`src/rtl/posit_bfly_feeder_pkg.sv`:
```
// Shared types and constants for the posit32 butterfly feeder.
package posit_bfly_feeder_pkg;

    typedef enum logic [2:0] {
        LOAD_A   = 3'd0,
        LOAD_B   = 3'd1,
        WAIT_ADD = 3'd2,
        OUT_ADD  = 3'd3,
        WAIT_SUB = 3'd4,
        OUT_SUB  = 3'd5
    } bfly_state_e;

    // posit32 Not-a-Real pattern, emitted when the adder never answers
    localparam logic [31:0] POSIT_NAR = 32'h8000_0000;

    // complex adder operation select
    localparam logic ADD_OP_SUM  = 1'b0;
    localparam logic ADD_OP_DIFF = 1'b1;

    typedef struct packed {
        logic [31:0] re;
        logic [31:0] im;
    } cplx_t;

endpackage

```
`src/rtl/posit_bfly_feeder.sv`:
```
// Butterfly feeder: collects a sample pair (A, B), drives an external complex
// posit adder for A+B then A-B, and presents both results in order.
// Optional adder-done watchdog: define POSIT_BFLY_TIMEOUT_EN.
module posit_bfly_feeder
    import posit_bfly_feeder_pkg::*;
#(
    parameter int TIMEOUT_CYCLES = 255
) (
    input  logic        clk,
    input  logic        rst_n,
    input  logic        in_valid,
    output logic        in_ready,
    input  logic [31:0] in_re,
    input  logic [31:0] in_im,
    output logic        add_start,
    output logic [31:0] a_re,
    output logic [31:0] a_im,
    output logic [31:0] b_re,
    output logic [31:0] b_im,
    output logic        add_op,
    input  logic        add_done,
    input  logic [31:0] add_re,
    input  logic [31:0] add_im,
    output logic        out_valid,
    input  logic        out_ready,
    output logic [31:0] out_re,
    output logic [31:0] out_im,
    output logic        out_sel,
    output logic        err
);

    bfly_state_e state_q, state_d;
    logic        live_q;     // low until the first clock after reset, keeps in_ready low in reset
    cplx_t       a_q, b_q, res_q;
    logic        sel_q;
    logic        in_fire;
    logic        res_take;
    logic        res_nar;
    logic        wd_expired;
    logic        in_wait;

    assign in_wait = (state_q == WAIT_ADD) || (state_q == WAIT_SUB);
    assign in_fire = in_valid && in_ready;

`ifdef POSIT_BFLY_TIMEOUT_EN
    localparam int CW = (TIMEOUT_CYCLES < 2) ? 1 : $clog2(TIMEOUT_CYCLES + 1);

    logic [CW-1:0] wd_cnt_q;
    logic          err_q;

    assign wd_expired = in_wait && (wd_cnt_q == CW'(TIMEOUT_CYCLES));
    assign err        = err_q;

    // watchdog counts cycles spent in a WAIT state, restarting on every state change
    always_ff @(posedge clk or negedge rst_n) begin
        if (!rst_n)
            wd_cnt_q <= '0;
        else if (!in_wait || (state_d != state_q))
            wd_cnt_q <= '0;
        else
            wd_cnt_q <= wd_cnt_q + 1'b1;
    end

    // sticky error once any result had to be substituted with NaR
    always_ff @(posedge clk or negedge rst_n) begin
        if (!rst_n)
            err_q <= 1'b0;
        else if (res_take && res_nar)
            err_q <= 1'b1;
    end
`else
    assign wd_expired = 1'b0;
    assign err        = 1'b0;
`endif

    // state register
    always_ff @(posedge clk or negedge rst_n) begin
        if (!rst_n) begin
            state_q <= LOAD_A;
            live_q  <= 1'b0;
        end else begin
            state_q <= state_d;
            live_q  <= 1'b1;
        end
    end

    // next-state and handshake outputs
    always_comb begin
        state_d   = state_q;
        in_ready  = 1'b0;
        add_start = 1'b0;
        add_op    = ADD_OP_SUM;
        out_valid = 1'b0;
        res_take  = 1'b0;
        res_nar   = 1'b0;
        case (state_q)
            LOAD_A: begin
                in_ready = live_q;
                if (in_valid && live_q) state_d = LOAD_B;
            end
            LOAD_B: begin
                in_ready = live_q;
                if (in_valid && live_q) state_d = WAIT_ADD;
            end
            WAIT_ADD: begin
                add_start = 1'b1;
                if (add_done || wd_expired) begin
                    res_take = 1'b1;
                    res_nar  = !add_done;
                    state_d  = OUT_ADD;
                end
            end
            OUT_ADD: begin
                out_valid = 1'b1;
                if (out_ready) state_d = WAIT_SUB;
            end
            WAIT_SUB: begin
                add_start = 1'b1;
                add_op    = ADD_OP_DIFF;
                if (add_done || wd_expired) begin
                    res_take = 1'b1;
                    res_nar  = !add_done;
                    state_d  = OUT_SUB;
                end
            end
            OUT_SUB: begin
                out_valid = 1'b1;
                add_op    = ADD_OP_DIFF;
                if (out_ready) state_d = LOAD_A;
            end
            default: state_d = LOAD_A;
        endcase
    end

    // operand capture and result register; operands hold until the next A arrives
    always_ff @(posedge clk or negedge rst_n) begin
        if (!rst_n) begin
            a_q   <= '0;
            b_q   <= '0;
            res_q <= '0;
            sel_q <= ADD_OP_SUM;
        end else begin
            if (in_fire && (state_q == LOAD_A)) a_q <= {in_re, in_im};
            if (in_fire && (state_q == LOAD_B)) b_q <= {in_re, in_im};
            if (res_take) begin
                res_q <= res_nar ? {POSIT_NAR, POSIT_NAR} : {add_re, add_im};
                sel_q <= (state_q == WAIT_SUB) ? ADD_OP_DIFF : ADD_OP_SUM;
            end
        end
    end

    assign a_re    = a_q.re;
    assign a_im    = a_q.im;
    assign b_re    = b_q.re;
    assign b_im    = b_q.im;
    assign out_re  = res_q.re;
    assign out_im  = res_q.im;
    assign out_sel = sel_q;

endmodule

```
`config.mk`:
```
export PLATFORM = ihp-sg13g2
export DESIGN_NAME = posit_bfly_feeder
export DESIGN_NICKNAME = d
export VERILOG_FILES = /design/src/rtl/posit_bfly_feeder_pkg.sv /design/src/rtl/posit_bfly_feeder.sv
export SDC_FILE = /design/constraint.sdc
export NUM_CORES = 1
export LEC_CHECK = 0
export ABC_AREA = 1
export BUFFER_PORTS_ARGS = -buffer_cell sg13g2_buf_2
export CAP_MARGIN = 20
export CORE_MARGIN = 22
export CORE_UTILIZATION = 45
export DETAILED_ROUTE_END_ITERATION = 7
export GPL_ROUTABILITY_DRIVEN = 0
export GPL_TIMING_DRIVEN = 0
export PLACE_DENSITY = 0.8
export SYNTH_ARGS = -nofsm -noshare
export SYNTH_HDL_FRONTEND = slang
export SYNTH_SLANG_ARGS = --single-unit
```
`constraint.sdc`:
```
create_clock -name clk -period 1.15 [get_ports clk]
set_input_delay 0.0575 -clock clk [delete_from_list [all_inputs] [get_ports clk]]
set_output_delay 0.0575 -clock clk [all_outputs]
set_load 0.01 [all_outputs]
```
# After elaboration in Yosys (flattened, before gate mapping)
# Cells that the tools add are included.
# word_totals
elab_cells,48
ff_bits,197
# op_classes
n_eq_ne,11
reduce_logical,11
muxes,17
# ops
op,count
two-way mux 64 bit,1
two-way mux 3 bit,6
one-hot mux 3 bit (6 select lines),1
"inequality test 2 bit, second input constant",6
two-way mux 1 bit,9
OR reduction 2 bit,4
"== test 3 x 2 -> 1 bit, second input constant",2
"== test 3 bit, second input constant",2
AND reduction 6 bit,1
logical AND 1 bit,4
"== test 3 x 1 -> 1 bit, second input constant",1
zero test 3 bit,1
zero test 1 bit,1

# Longest topological paths before layout
# Gate-level depths: netlist (run 1).
# logic_depth
word_depth,5
ltp_mapped,9
ltp_nobuf,7

# Worst setup path after synthesis (run 1)
# No wires, ideal clock.
# synth_timing
kind,register to register
start,reg state_q[0]
end,reg res_q (netlist bit out_im[13])
setup_time_ps,118
arrival_time_ps,848
slack_ps,184
synth_period_minus_slack_ps,966
required_ps,1032
path_stages_with_launch,9
path_cell_list,dfrbpq_1 > buf_8 > nor2_1 > nand2_2 > nand2_2 > nand2_2 > buf_8 > buf_16 > mux2_1
# synth_via
elab_chain_cells,4
word_cells_on_any_way,6
cone_classes,eq/ne (2); mux (3); reduce/logical (1)
# synth_rtl
item,line,rtl
start: declaration,posit_bfly_feeder.sv:32,"bfly_state_e state_q, state_d;"
start signal: assignment,posit_bfly_feeder.sv:82,state_q <= state_d;
== test 3 x 2 -> 1 bit or == test 3 bit (tied branches),posit_bfly_feeder.sv:96,case (state_q)
OR reduction 2 bit (no line) (*),--,
two-way mux 1 bit,--,
two-way mux 64 bit,posit_bfly_feeder.sv:146,"res_q <= res_nar ? {POSIT_NAR, POSIT_NAR} : {add_re, add_im};"
end signal: assignment,posit_bfly_feeder.sv:146,
end: declaration,posit_bfly_feeder.sv:34,"cplx_t a_q, b_q, res_q;"
# Mark *: on every way between the ends. The rest lies on a longest branch, timed or not.
# A chain may end at the register's enable or synchronous reset.

# Worst setup path after layout (run 1)
# layout_timing
start,reg state_q[0]
end,reg res_q (netlist bit out_re[30])
# The elaborated chain is that of the path after synthesis.

==> flow_summary.ini, run 1 <==
[outcome]
status = complete, but fails checks
violations = max-fanout violations, negative setup slack

[floorplan]
ios = 331
start_util_pct = 46.17
core_region_area_um2 = 30960
die_h_um = 222.2
die_w_um = 222.2
fp-row-count = 46
die_area_um2 = 49390
nWellTaps = 0

[detailed_routing]
drt-total-wl_um = 46710
drtIter0Drc = 422
viasPerCell = 5.921
antenna_left = 0
routed-via-count = 7543
wl_per_cell_um = 36.66
drcViolationCount = 0
firstDrtPassIters = 4

[clock_tree]
clockBufferDepth = 3
htreeDepth = 5
clkTransAtPathRegs_ps = 30
cts_tree = built
insertion_delay_ps = 370
cts.sinks = 197
numCtsBuffers = 49
cts-root-buf = buf_8

[timing]
worstMarginPinSlew_ps = 264.4
fin_skew_ps = 7.174
finalHoldViolCount = 0
max_freq_ghz = 0.8396
drv_fanout = 1
slew_headroom_pct = 89.46
finalWorstSetupSlack_ps = -41.07
post-route-min-period_ps = 1191
rsz0062_at_grt = true
fin_crit_sh_pct = 103.6
setup_viol = 9
slew_violations = 0

[place]
dp_slack_ps = -749.5
port_buffers = 329
place_area_um2 = 17780
place_hpwl_um = 30390

[final_layout]
drive_above_1_share_pct = 39.80
area_growth_pct = 62.14
final_nets = 1404
final_common_cell = buf_2
design_area_um2 = 23180
layout_common_cells = 337 x buf_2, 196 x dfrbpq_1, 129 x o21ai_1, 129 x dlygate4sd3_1, 99 x nand2_1
insertedDiodeCount = 0

[synthesis]
synth_cell_types = 21
synth_top_area_cell = dfrbpq_1
postSynthAreaPerCell_um2 = 21.56
synth-seq-cells = 197
ys_warn_count = 1
synth_top_area_share_pct = 67.50
synth_nets = 796
ys_top_cells_by_area = dfrbpq_1 68%, o21ai_1 8.2%, mux2_1 8.1%, nand2_1 7.1%, inv_1 2.6%
yosysSeqAreaShare_pct = 67.50
syn_area_um2 = 14300
synth_cells = 663

[power_and_ir_drop]
ir_worst_vdd_mv = 30.43
power-per-cell-area_nw_per_um2 = 1307
p_leak_nw = 773.1

[worst_setup_path]
crit_type = flop to flop
endpoint_kind = flop
worst-path-max-fanout = 8
cp.arrival_ps = 1430
cp.required_ps = 1380
worst-r2r-setup-slack_ps = -40
cp-start-kind = flop

[global_route]
grt_pass1_vias = 7546
antenna_found_initial = 0
gr-total-overflow = 0
gr-usage-all-layers_pct = 11.72
grt_start_max_net_pins = 17
grt_pass1_wl_um = 63270

[min_path]
hold_path_class = input pin to asynchronous set/reset pin

[job]
maxCapViolations = 0
[report_power, final]
part	internal (W)	switching, W
logic	0.00473	0.00427
registers	0.0137	0.00128
clock network	0.00414	0.00216
[critical path: stages, from the launching register on]
cell,delay [ps]
dfrbpq_1,180
buf_8,90
inv_8,20
nand3_1,110
nand2_2,60
nand2_2,80
buf_8,100
buf_16,80
buf_16,80
buf_16,80
mux2_1,170
[per-layer routing]
metal / routed length (um) / share of wire [%] / vias up / global-route usage [%]
Metal1: - / - / 3551 / -
Metal2: 24720 / 53 / 3678 / 30.39
Metal3: 19320 / 41 / 310 / 17.12
Metal4: 2664 / 5.7 / 4 / 1.017
Metal5: 8 / 0.017 / - / 0
[state kept, by name, summed over array words and instances, names as in the netlist]
signal / flops
a_re: 32
out_sel: 1
out_im: 32
live_q: 1
b_im: 32
state_q: 3
b_re: 32
out_re: 32
a_im: 32
[cells by family (layout without fill, tap and decap cells)]
| kind of cell | Yosys count | after routing | share of synthesized area, % |
|---|---|---|---|
| buffers and inverters | 110 | 721 | 7.614 |
| DFF | 197 | 197 | 67.50 |
| AOI/OAI and AO/OA | 131 | 131 | 8.312 |
| other | 2 | 2 | 0.1015 |
| xor gates and xnor gates | 1 | 1 | 0.1015 |
| and+or+nand+nor | 158 | 158 | 8.249 |
| muxes | 64 | 64 | 8.122 |
[cells in the mapped netlist (all sizes together)]
cell    count
tielo       1
mux2       64
nand2     143
nor3        1
xor2        1
tiehi       1
o21ai     129
nand2b      1
nand3       8
nor2        3
inv        70
and2        2
a21oi       2
dfrbpq    197
buf        40
[metrics by stage]
stage          power (W)  util [%]  TNS [ps]  hold slack [ps]  cells
2_1_floorplan    0.01798         -         0            154.5    663
3_3_place_gp     0.02164     55.81   -286890            248.0    992
3_5_place_dp     0.02199     57.43    -89740            251.0   1061
4_1_cts          0.02887     70.56         0            39.79   1258
5_1_grt          0.03141     74.87     -3673            42.65   1274
6_report         0.03029     74.87    -104.8            51.88   1274
[cell type report]
type | count | area (um^2)
Buffer | 39 | 1085
Clock buffer | 49 | 1504
Clock inverter | 5 | 27.22
Fill cell | 1093 | 7782
Inverter | 70 | 399.2
Multi-Input combinational cell | 354 | 3707
Sequential cell | 197 | 9653
Tie cell | 2 | 14.52
Timing Repair Buffer | 558 | 6793
[final timing paths]
kind	from	endpoint	cells after the start
max	state_q[0]$_DFFE_PN0P_	out_re[30]$_DFFE_PN0P_	10
min	rst_n	state_q[1]$_DFFE_PN0P_	2
max reg2reg	state_q[0]$_DFFE_PN0P_	out_re[30]$_DFFE_PN0P_	10
min reg2reg	a_im[12]$_DFFE_PN0P_	a_im[12]$_DFFE_PN0P_	2
max in group asynchronous	rst_n	a_re[10]$_DFFE_PN0P_	5
min in group clk	out_ready	state_q[2]$_DFFE_PN0P_	5
[what timing repair did]
item	CTS	global route
cloned	0	0
resized for setup	77	123
hold endpoints to repair	193	0
hold buffers	129	0
setup buffers	16	17
endpoints found under the setup margin	194	168
pin swaps	11	19
(Power assumes the default switching activity.)
==> inputs of run 2 (changes only) <==
--- a/config.mk
+++ b/config.mk
@@ -5,7 +5,7 @@
 export SDC_FILE = /design/constraint.sdc
 export NUM_CORES = 1
 export LEC_CHECK = 0
-export ABC_AREA = 1
+export ABC_AREA = 0
 export BUFFER_PORTS_ARGS = -buffer_cell sg13g2_buf_2
 export CAP_MARGIN = 20
 export CORE_MARGIN = 22
==> run 2 against run 1 <==
  * The flow still finishes with violations (max-fanout violations, negative setup slack)
  * First-iteration DRC count down 40%
  * Clock power down 1%
  * Routed wire length down 15%
  * Power up 3.0%
  * Worst hold slack better by 120 ps
  * Clock skew down 3.6 ps
  * Synthesized area down 0.32%
  * Fmax up 0.18%
  * Register-to-register slack about the same
  * Sequential power about the same
  * Critical endpoint is now a_re[4]$_DFFE_PN0P_
==> flow_summary.ini, run 2 <==
[outcome]
status = complete, but fails checks
violations = max-fanout violations, negative setup slack

[clock_tree]
cts.sinks = 197
cts_tree = built
htreeDepth = 5
numCtsBuffers = 49
cts-root-buf = buf_8
clkTransAtPathRegs_ps = 30
clockBufferDepth = 3
insertion_delay_ps = 370

[detailed_routing]
drt-total-wl_um = 39700
drtIter0Drc = 254
routed-via-count = 5916
viasPerCell = 5.629
drcViolationCount = 0
antenna_left = 0
wl_per_cell_um = 37.78
firstDrtPassIters = 4

[place]
dpl.cell_count = 831
port_buffers = 329
place_hpwl_um = 26900
dp_slack_ps = -1013

[synthesis]
synth_common_cells = 197 x dfrbpq_1, 192 x mux2_1, 12 x buf_16
synth_cells = 446
ys_warn_count = 1
synth-seq-cells = 197
synth_top_area_share_pct = 67.71
postSynthAreaPerCell_um2 = 31.96
yosysMostFrequentCell = dfrbpq_1
synth_top_area_cell = dfrbpq_1
ys_top_cells_by_area = dfrbpq_1 68%, mux2_1 24%, buf_16 3.8%, buf_8 1.7%, nor3_2 0.23%
syn_area_um2 = 14250
ys.flop_type = dfrbpq_1
yosysSeqAreaShare_pct = 67.71
synth_nets = 579
synth_cell_types = 23

[worst_setup_path]
cp.arrival_ps = 1430
crit_type = flop to flop
worst-path-max-fanout = 8
worst-r2r-setup-slack_ps = -40
cp-start-kind = flop
cp.required_ps = 1390
endpoint_kind = flop

[floorplan]
die_area_um2 = 49270
die_w_um = 222.0
nWellTaps = 0
ios = 331
die_h_um = 222.0
core_region_area_um2 = 30880
start_util_pct = 46.15
fp-row-count = 46

[final_layout]
area_growth_pct = 58.46
layout_common_cells = 334 x buf_2, 195 x dfrbpq_1, 192 x mux2_1
utilization_pct = 73.13
drive_above_1_share_pct = 42.34
layout.cells.non_filler = 1051
final_nets = 1181
final_common_cell = buf_2
insertedDiodeCount = 0

[min_path]
hold_path_class = input pin to asynchronous set/reset pin

[timing]
fin_crit_sh_pct = 103.4
finalWorstSetupSlack_ps = -38.97
drv_fanout = 1
tns_ps = -737.1
slew_headroom_pct = 89.66
setup_viol = 65
hold_slack_ps = 169.2
max_freq_ghz = 0.8411
worstMarginPinSlew_ps = 259.3
finalHoldViolCount = 0
fin_skew_ps = 3.571
slew_violations = 0
rsz0062_at_grt = true
post-route-min-period_ps = 1189

[global_route]
gr-total-overflow = 0
grt_pass1_vias = 6527
grt_start_max_net_pins = 17
antenna_found_initial = 0
grt_pass1_wl_um = 55930
gr-usage-all-layers_pct = 10.46

[job]
maxCapViolations = 0

[power_and_ir_drop]
ir_worst_vdd_mv = 11.41
power-per-cell-area_nw_per_um2 = 1382
p_leak_nw = 809.6
[run 2: cell count changes in the layout (fill, tap and decap cells not counted), moves of 6 or more]
cell and delta:
inv_1 -65, nand2_2 -44, buf_4 -15, nand2_1 -96, nand3_1 -8, mux2_1 +128, o21ai_1 -127, buf_1 -6
[run 2: cell type report]
cell class                 count  area [um^2]
fill                        1102         8297
clock buffer                  49         1504
inverter                       3        16.33
buffer                        23        772.9
multi-input combinational    219         3765
tie                            2        14.52
timing repair buffer         553         6829
sequential                   197         9654
clock inverter                 5        27.22
[run 2: where the power goes]
| part | internal (W) | switching (W) |
|---|---|---|
| clock network | 0.00414 | 0.00210 |
| registers | 0.0140 | 0.00121 |
| logic | 0.00588 | 0.00387 |
| total | 0.0240 | 0.00718 |
[run 2: final timing paths]
check                                        from                     end  cells after the start
setup / recovery           state_q[1]$_DFFE_PN0P_     a_re[4]$_DFFE_PN0P_                      8
hold / removal                              rst_n     b_im[6]$_DFFE_PN0P_                      3
setup reg to reg           state_q[1]$_DFFE_PN0P_     a_re[4]$_DFFE_PN0P_                      8
hold reg to reg            state_q[2]$_DFFE_PN0P_     out_sel$_DFFE_PN0P_                      2
max in group asynchronous                   rst_n  out_im[31]$_DFFE_PN0P_                      5
min in group clk                       add_re[27]  out_re[27]$_DFFE_PN0P_                      3
[run 2: cell families (layout without fill, tap and decap cells)]
kind of cell	Yosys count	in the layout	synth area share, %
flip-flops	197	197	67.71
multiplexers	192	192	24.44
buffers and inverters	28	633	5.805
AND/OR/NAND/NOR	18	18	1.222
AO/OA/AOI/OAI	6	6	0.4074
XOR/XNOR	3	3	0.3055
other	2	2	0.1018
[run 2: metal layers]
metal	wire, um	GRT usage, %
Metal3	18110	16.75
Metal4	1033	0.7097
Metal2	20560	25.44
Metal5	0	0
[run 2: metrics by stage]
step           total power (W)  instance area, um^2
2_1_floorplan          0.01927                14250
3_3_place_gp           0.02311                17240
3_5_place_dp           0.02340                17640
4_1_cts                0.03075                22360
5_1_grt                0.03238                22580
6_report               0.03121                22580
[run 2: worst max-delay path, cell delays in order (launching register included)]
cell and delay [ps]:
dfrbpq_2 190, nand3b_1 130, buf_2 110, nor3_2 120, buf_8 110, buf_16 90
buf_16 80, buf_16 70, mux2_1 170
[run 2: what timing repair did]
| item | in CTS | in global routing |
|---|---|---|
| resized for setup | 96 | 20 |
| pin swaps | 2 | 5 |
| hold endpoints to repair | 196 | 0 |
| hold buffers | 131 | 0 |
| setup buffers | 25 | 13 |
| endpoints found under the setup margin | 188 | 192 |
==> inputs of run 3 (changes only) <==
--- a/config.mk
+++ b/config.mk
@@ -12,7 +12,6 @@
 export CORE_UTILIZATION = 45
 export DETAILED_ROUTE_END_ITERATION = 7
 export GPL_ROUTABILITY_DRIVEN = 0
-export GPL_TIMING_DRIVEN = 0
 export PLACE_DENSITY = 0.8
 export SYNTH_ARGS = -nofsm -noshare
 export SYNTH_HDL_FRONTEND = slang
==> run 3 against run 2 <==
  * The run ends with max-fanout violations unresolved
  * Worst hold slack improved by 76 ps
  * Critical path type unchanged
  * Largest cell class unchanged
  * Count of clock-buffer cells in the layout is the same
  * Routed wire length shrank 2.4%
  * Critical path depth decreased by 1
  * Register-to-register slack improved by 70 ps
  * Combinational power is 11% lower
  * Sequential power about the same
  * Via count fell by 2.2%
  * Final cell count shrank 2.9%
  * Critical endpoint is now a_im[17]$_DFFE_PN0P_
==> flow_summary.ini, run 3 (synthesis results as in run 2) <==
[global_route]
antenna_found_initial = 0
gr-total-overflow = 0
grt_pass1_wl_um = 54690
gr-usage-all-layers_pct = 10.16
grt_pass1_vias = 6436
grt_start_max_net_pins = 17

[clock_tree]
cts-root-buf = buf_8
cts_tree = built
clkTransAtPathRegs_ps = 30
cts.sinks = 197
clockBufferDepth = 3
htreeDepth = 5
insertion_delay_ps = 370
numCtsBuffers = 49

[timing]
worstMarginPinSlew_ps = 225.7
drv_fanout = 1
fin_skew_ps = 5.975
finalHoldViolCount = 0
slew_violations = 0
post-route-min-period_ps = 1114
rsz0062_at_grt = true
slew_headroom_pct = 91.00
setup_viol = 0
fin_crit_sh_pct = 96.91
max_freq_ghz = 0.8973
finalWorstSetupSlack_ps = 35.54

[final_layout]
insertedDiodeCount = 0
layout.cells.non_filler = 1021
final_nets = 1151
nFillCells = 1199
area_growth_pct = 50.52
utilization_pct = 69.47
drive_above_1_share_pct = 42.80
final_common_cell = buf_2
layout_common_cells = 349 x buf_2, 195 x dfrbpq_1, 192 x mux2_1

[floorplan]
fp-row-count = 46
die_area_um2 = 49270
core_region_area_um2 = 30880
start_util_pct = 46.15
nWellTaps = 0
die_h_um = 222.0
die_w_um = 222.0
ios = 331

[power_and_ir_drop]
seqPwrFrac_pct = 50.7
p_comb_share_pct = 28.6
swShare_pct = 23.13
p_leak_nw = 839.0
pwr-share-clk_pct = 20.6
ir_worst_vdd_mv = 27.39
power_switching_w = 0.006976
p_int_w = 0.02318
power-per-cell-area_nw_per_um2 = 1406

[outcome]
status = complete, but fails checks
violations = max-fanout violations

[place]
port_buffers = 329
place_hpwl_um = 26270
dpl.cell_count = 829
dp_slack_ps = -155.4

[worst_setup_path]
slowest_delay_ps = 190
cp.required_ps = 1400
cp-start-kind = flop
crit_type = flop to flop
critPathBufInv = 4
cp.arrival_ps = 1360
timing.critical_path.cells = nand3b_1, buf_1, nor3_2, buf_8, buf_16, buf_8, mux2_1
critPathTopFamily = buffers and inverters
critPathSlowestCell = dfrbpq_2
critPathMostFrequentCell = buf_8
endpoint_kind = flop
worst-path-max-fanout = 8

[detailed_routing]
drcViolationCount = 0
wl_per_cell_um = 37.96
antenna_left = 0
viasPerCell = 5.665
drt-total-wl_um = 38760
firstDrtPassIters = 4
routed-via-count = 5784
drtIter0Drc = 330

[min_path]
hold_path_class = input pin to flop

[job]
maxCapViolations = 0
[run 3: changes by cell type in the layout (fill, tap and decap cells not counted)]
cell,delta
buf_16,-23
buf_1,-21
buf_2,+15
buf_8,-7
buf_4,+5
nor2_1,-2
nor2_2,+2
a21oi_1,+1
a21oi_2,-1
and2_1,-1
and2_2,+1
dlygate4sd3_1,+1
[run 3: what timing repair did]
| action | 4_1_cts | 5_1_grt |
|---|---|---|
| endpoints found under the hold margin | 197 | 2 |
| pin swaps | 2 | 4 |
| hold buffers | 131 | 1 |
| setup buffers | 3 | 3 |
| resized for setup | 9 | 25 |
| setup endpoints to repair | 36 | 85 |
[run 3: power by group through the flow]
stage | combinational [W] | clock, W | sequential [W]
2_1_floorplan | 0.00362 | 0 | 0.0156
3_3_place_gp | 0.00774 | 0 | 0.0151
3_5_place_dp | 0.00789 | 0 | 0.0152
4_1_cts | 0.00825 | 0.00622 | 0.0152
5_1_grt | 0.00916 | 0.00657 | 0.0156
6_report | 0.00863 | 0.00623 | 0.0153
[run 3: worst register-to-register path, stage delays in order (launching register included)]
cell and delay (ps):
dfrbpq_2 190, nand3b_1 160, buf_1 110, nor3_2 90, buf_8 110, buf_16 80, buf_8 90, mux2_1 150
[run 3: metrics by stage]
stage / total power (W) / hold slack [ps] / TNS, ps / area, um^2
final: 0.03016 / 244.9 / 0 / 21450
after global routing: 0.03129 / 216.6 / -278.3 / 21450
after CTS: 0.02963 / -104.3 / -23.27 / 21120
after detailed placement: 0.02308 / 248.1 / -2292 / 17380
after global placement: 0.02287 / 246.4 / 0 / 17360
after floorplan: 0.01927 / 154.5 / 0 / 14250
[run 3: worst paths after layout]
check | depth (start not counted) | endpoint | slack, ps | startpoint
worst max-delay path | 7 | a_im[17]$_DFFE_PN0P_ | 40 | state_q[1]$_DFFE_PN0P_
worst min-delay path | 3 | out_re[28]$_DFFE_PN0P_ | 240 | add_re[28]
worst max register to register | 7 | a_im[17]$_DFFE_PN0P_ | 40 | state_q[1]$_DFFE_PN0P_
worst min register to register | 1 | a_im[23]$_DFFE_PN0P_ | 310 | a_im[23]$_DFFE_PN0P_
max in group asynchronous | 5 | out_re[26]$_DFFE_PN0P_ | 340 | rst_n
min in group asynchronous | 2 | out_re[25]$_DFFE_PN0P_ | 320 | rst_n
[run 3: layout make-up]
| class | instances | area (um^2) | area share [%] |
|---|---|---|---|
| clock inverters | 5 | 27.22 | 0.1269 |
| tie cells | 2 | 14.52 | 0.06766 |
| clock buffers | 49 | 1504 | 7.012 |
| inverters | 3 | 16.33 | 0.07612 |
| repair buffers | 546 | 6467 | 30.14 |
| multi-input cells | 219 | 3769 | 17.57 |
| flip-flops and latches | 197 | 9654 | 45.01 |
[run 3: layer usage]
layer / share of wire [%] / vias up / GRT usage, % / wire, um
Metal3: 45 / 89 / 16.05 / 17250
Metal4: 1.6 / 0 / 0.1820 / 616
Metal2: 54 / 2802 / 25.50 / 20890
Metal5: 0 / - / 0 / 0
Metal1: - / 2893 / - / -
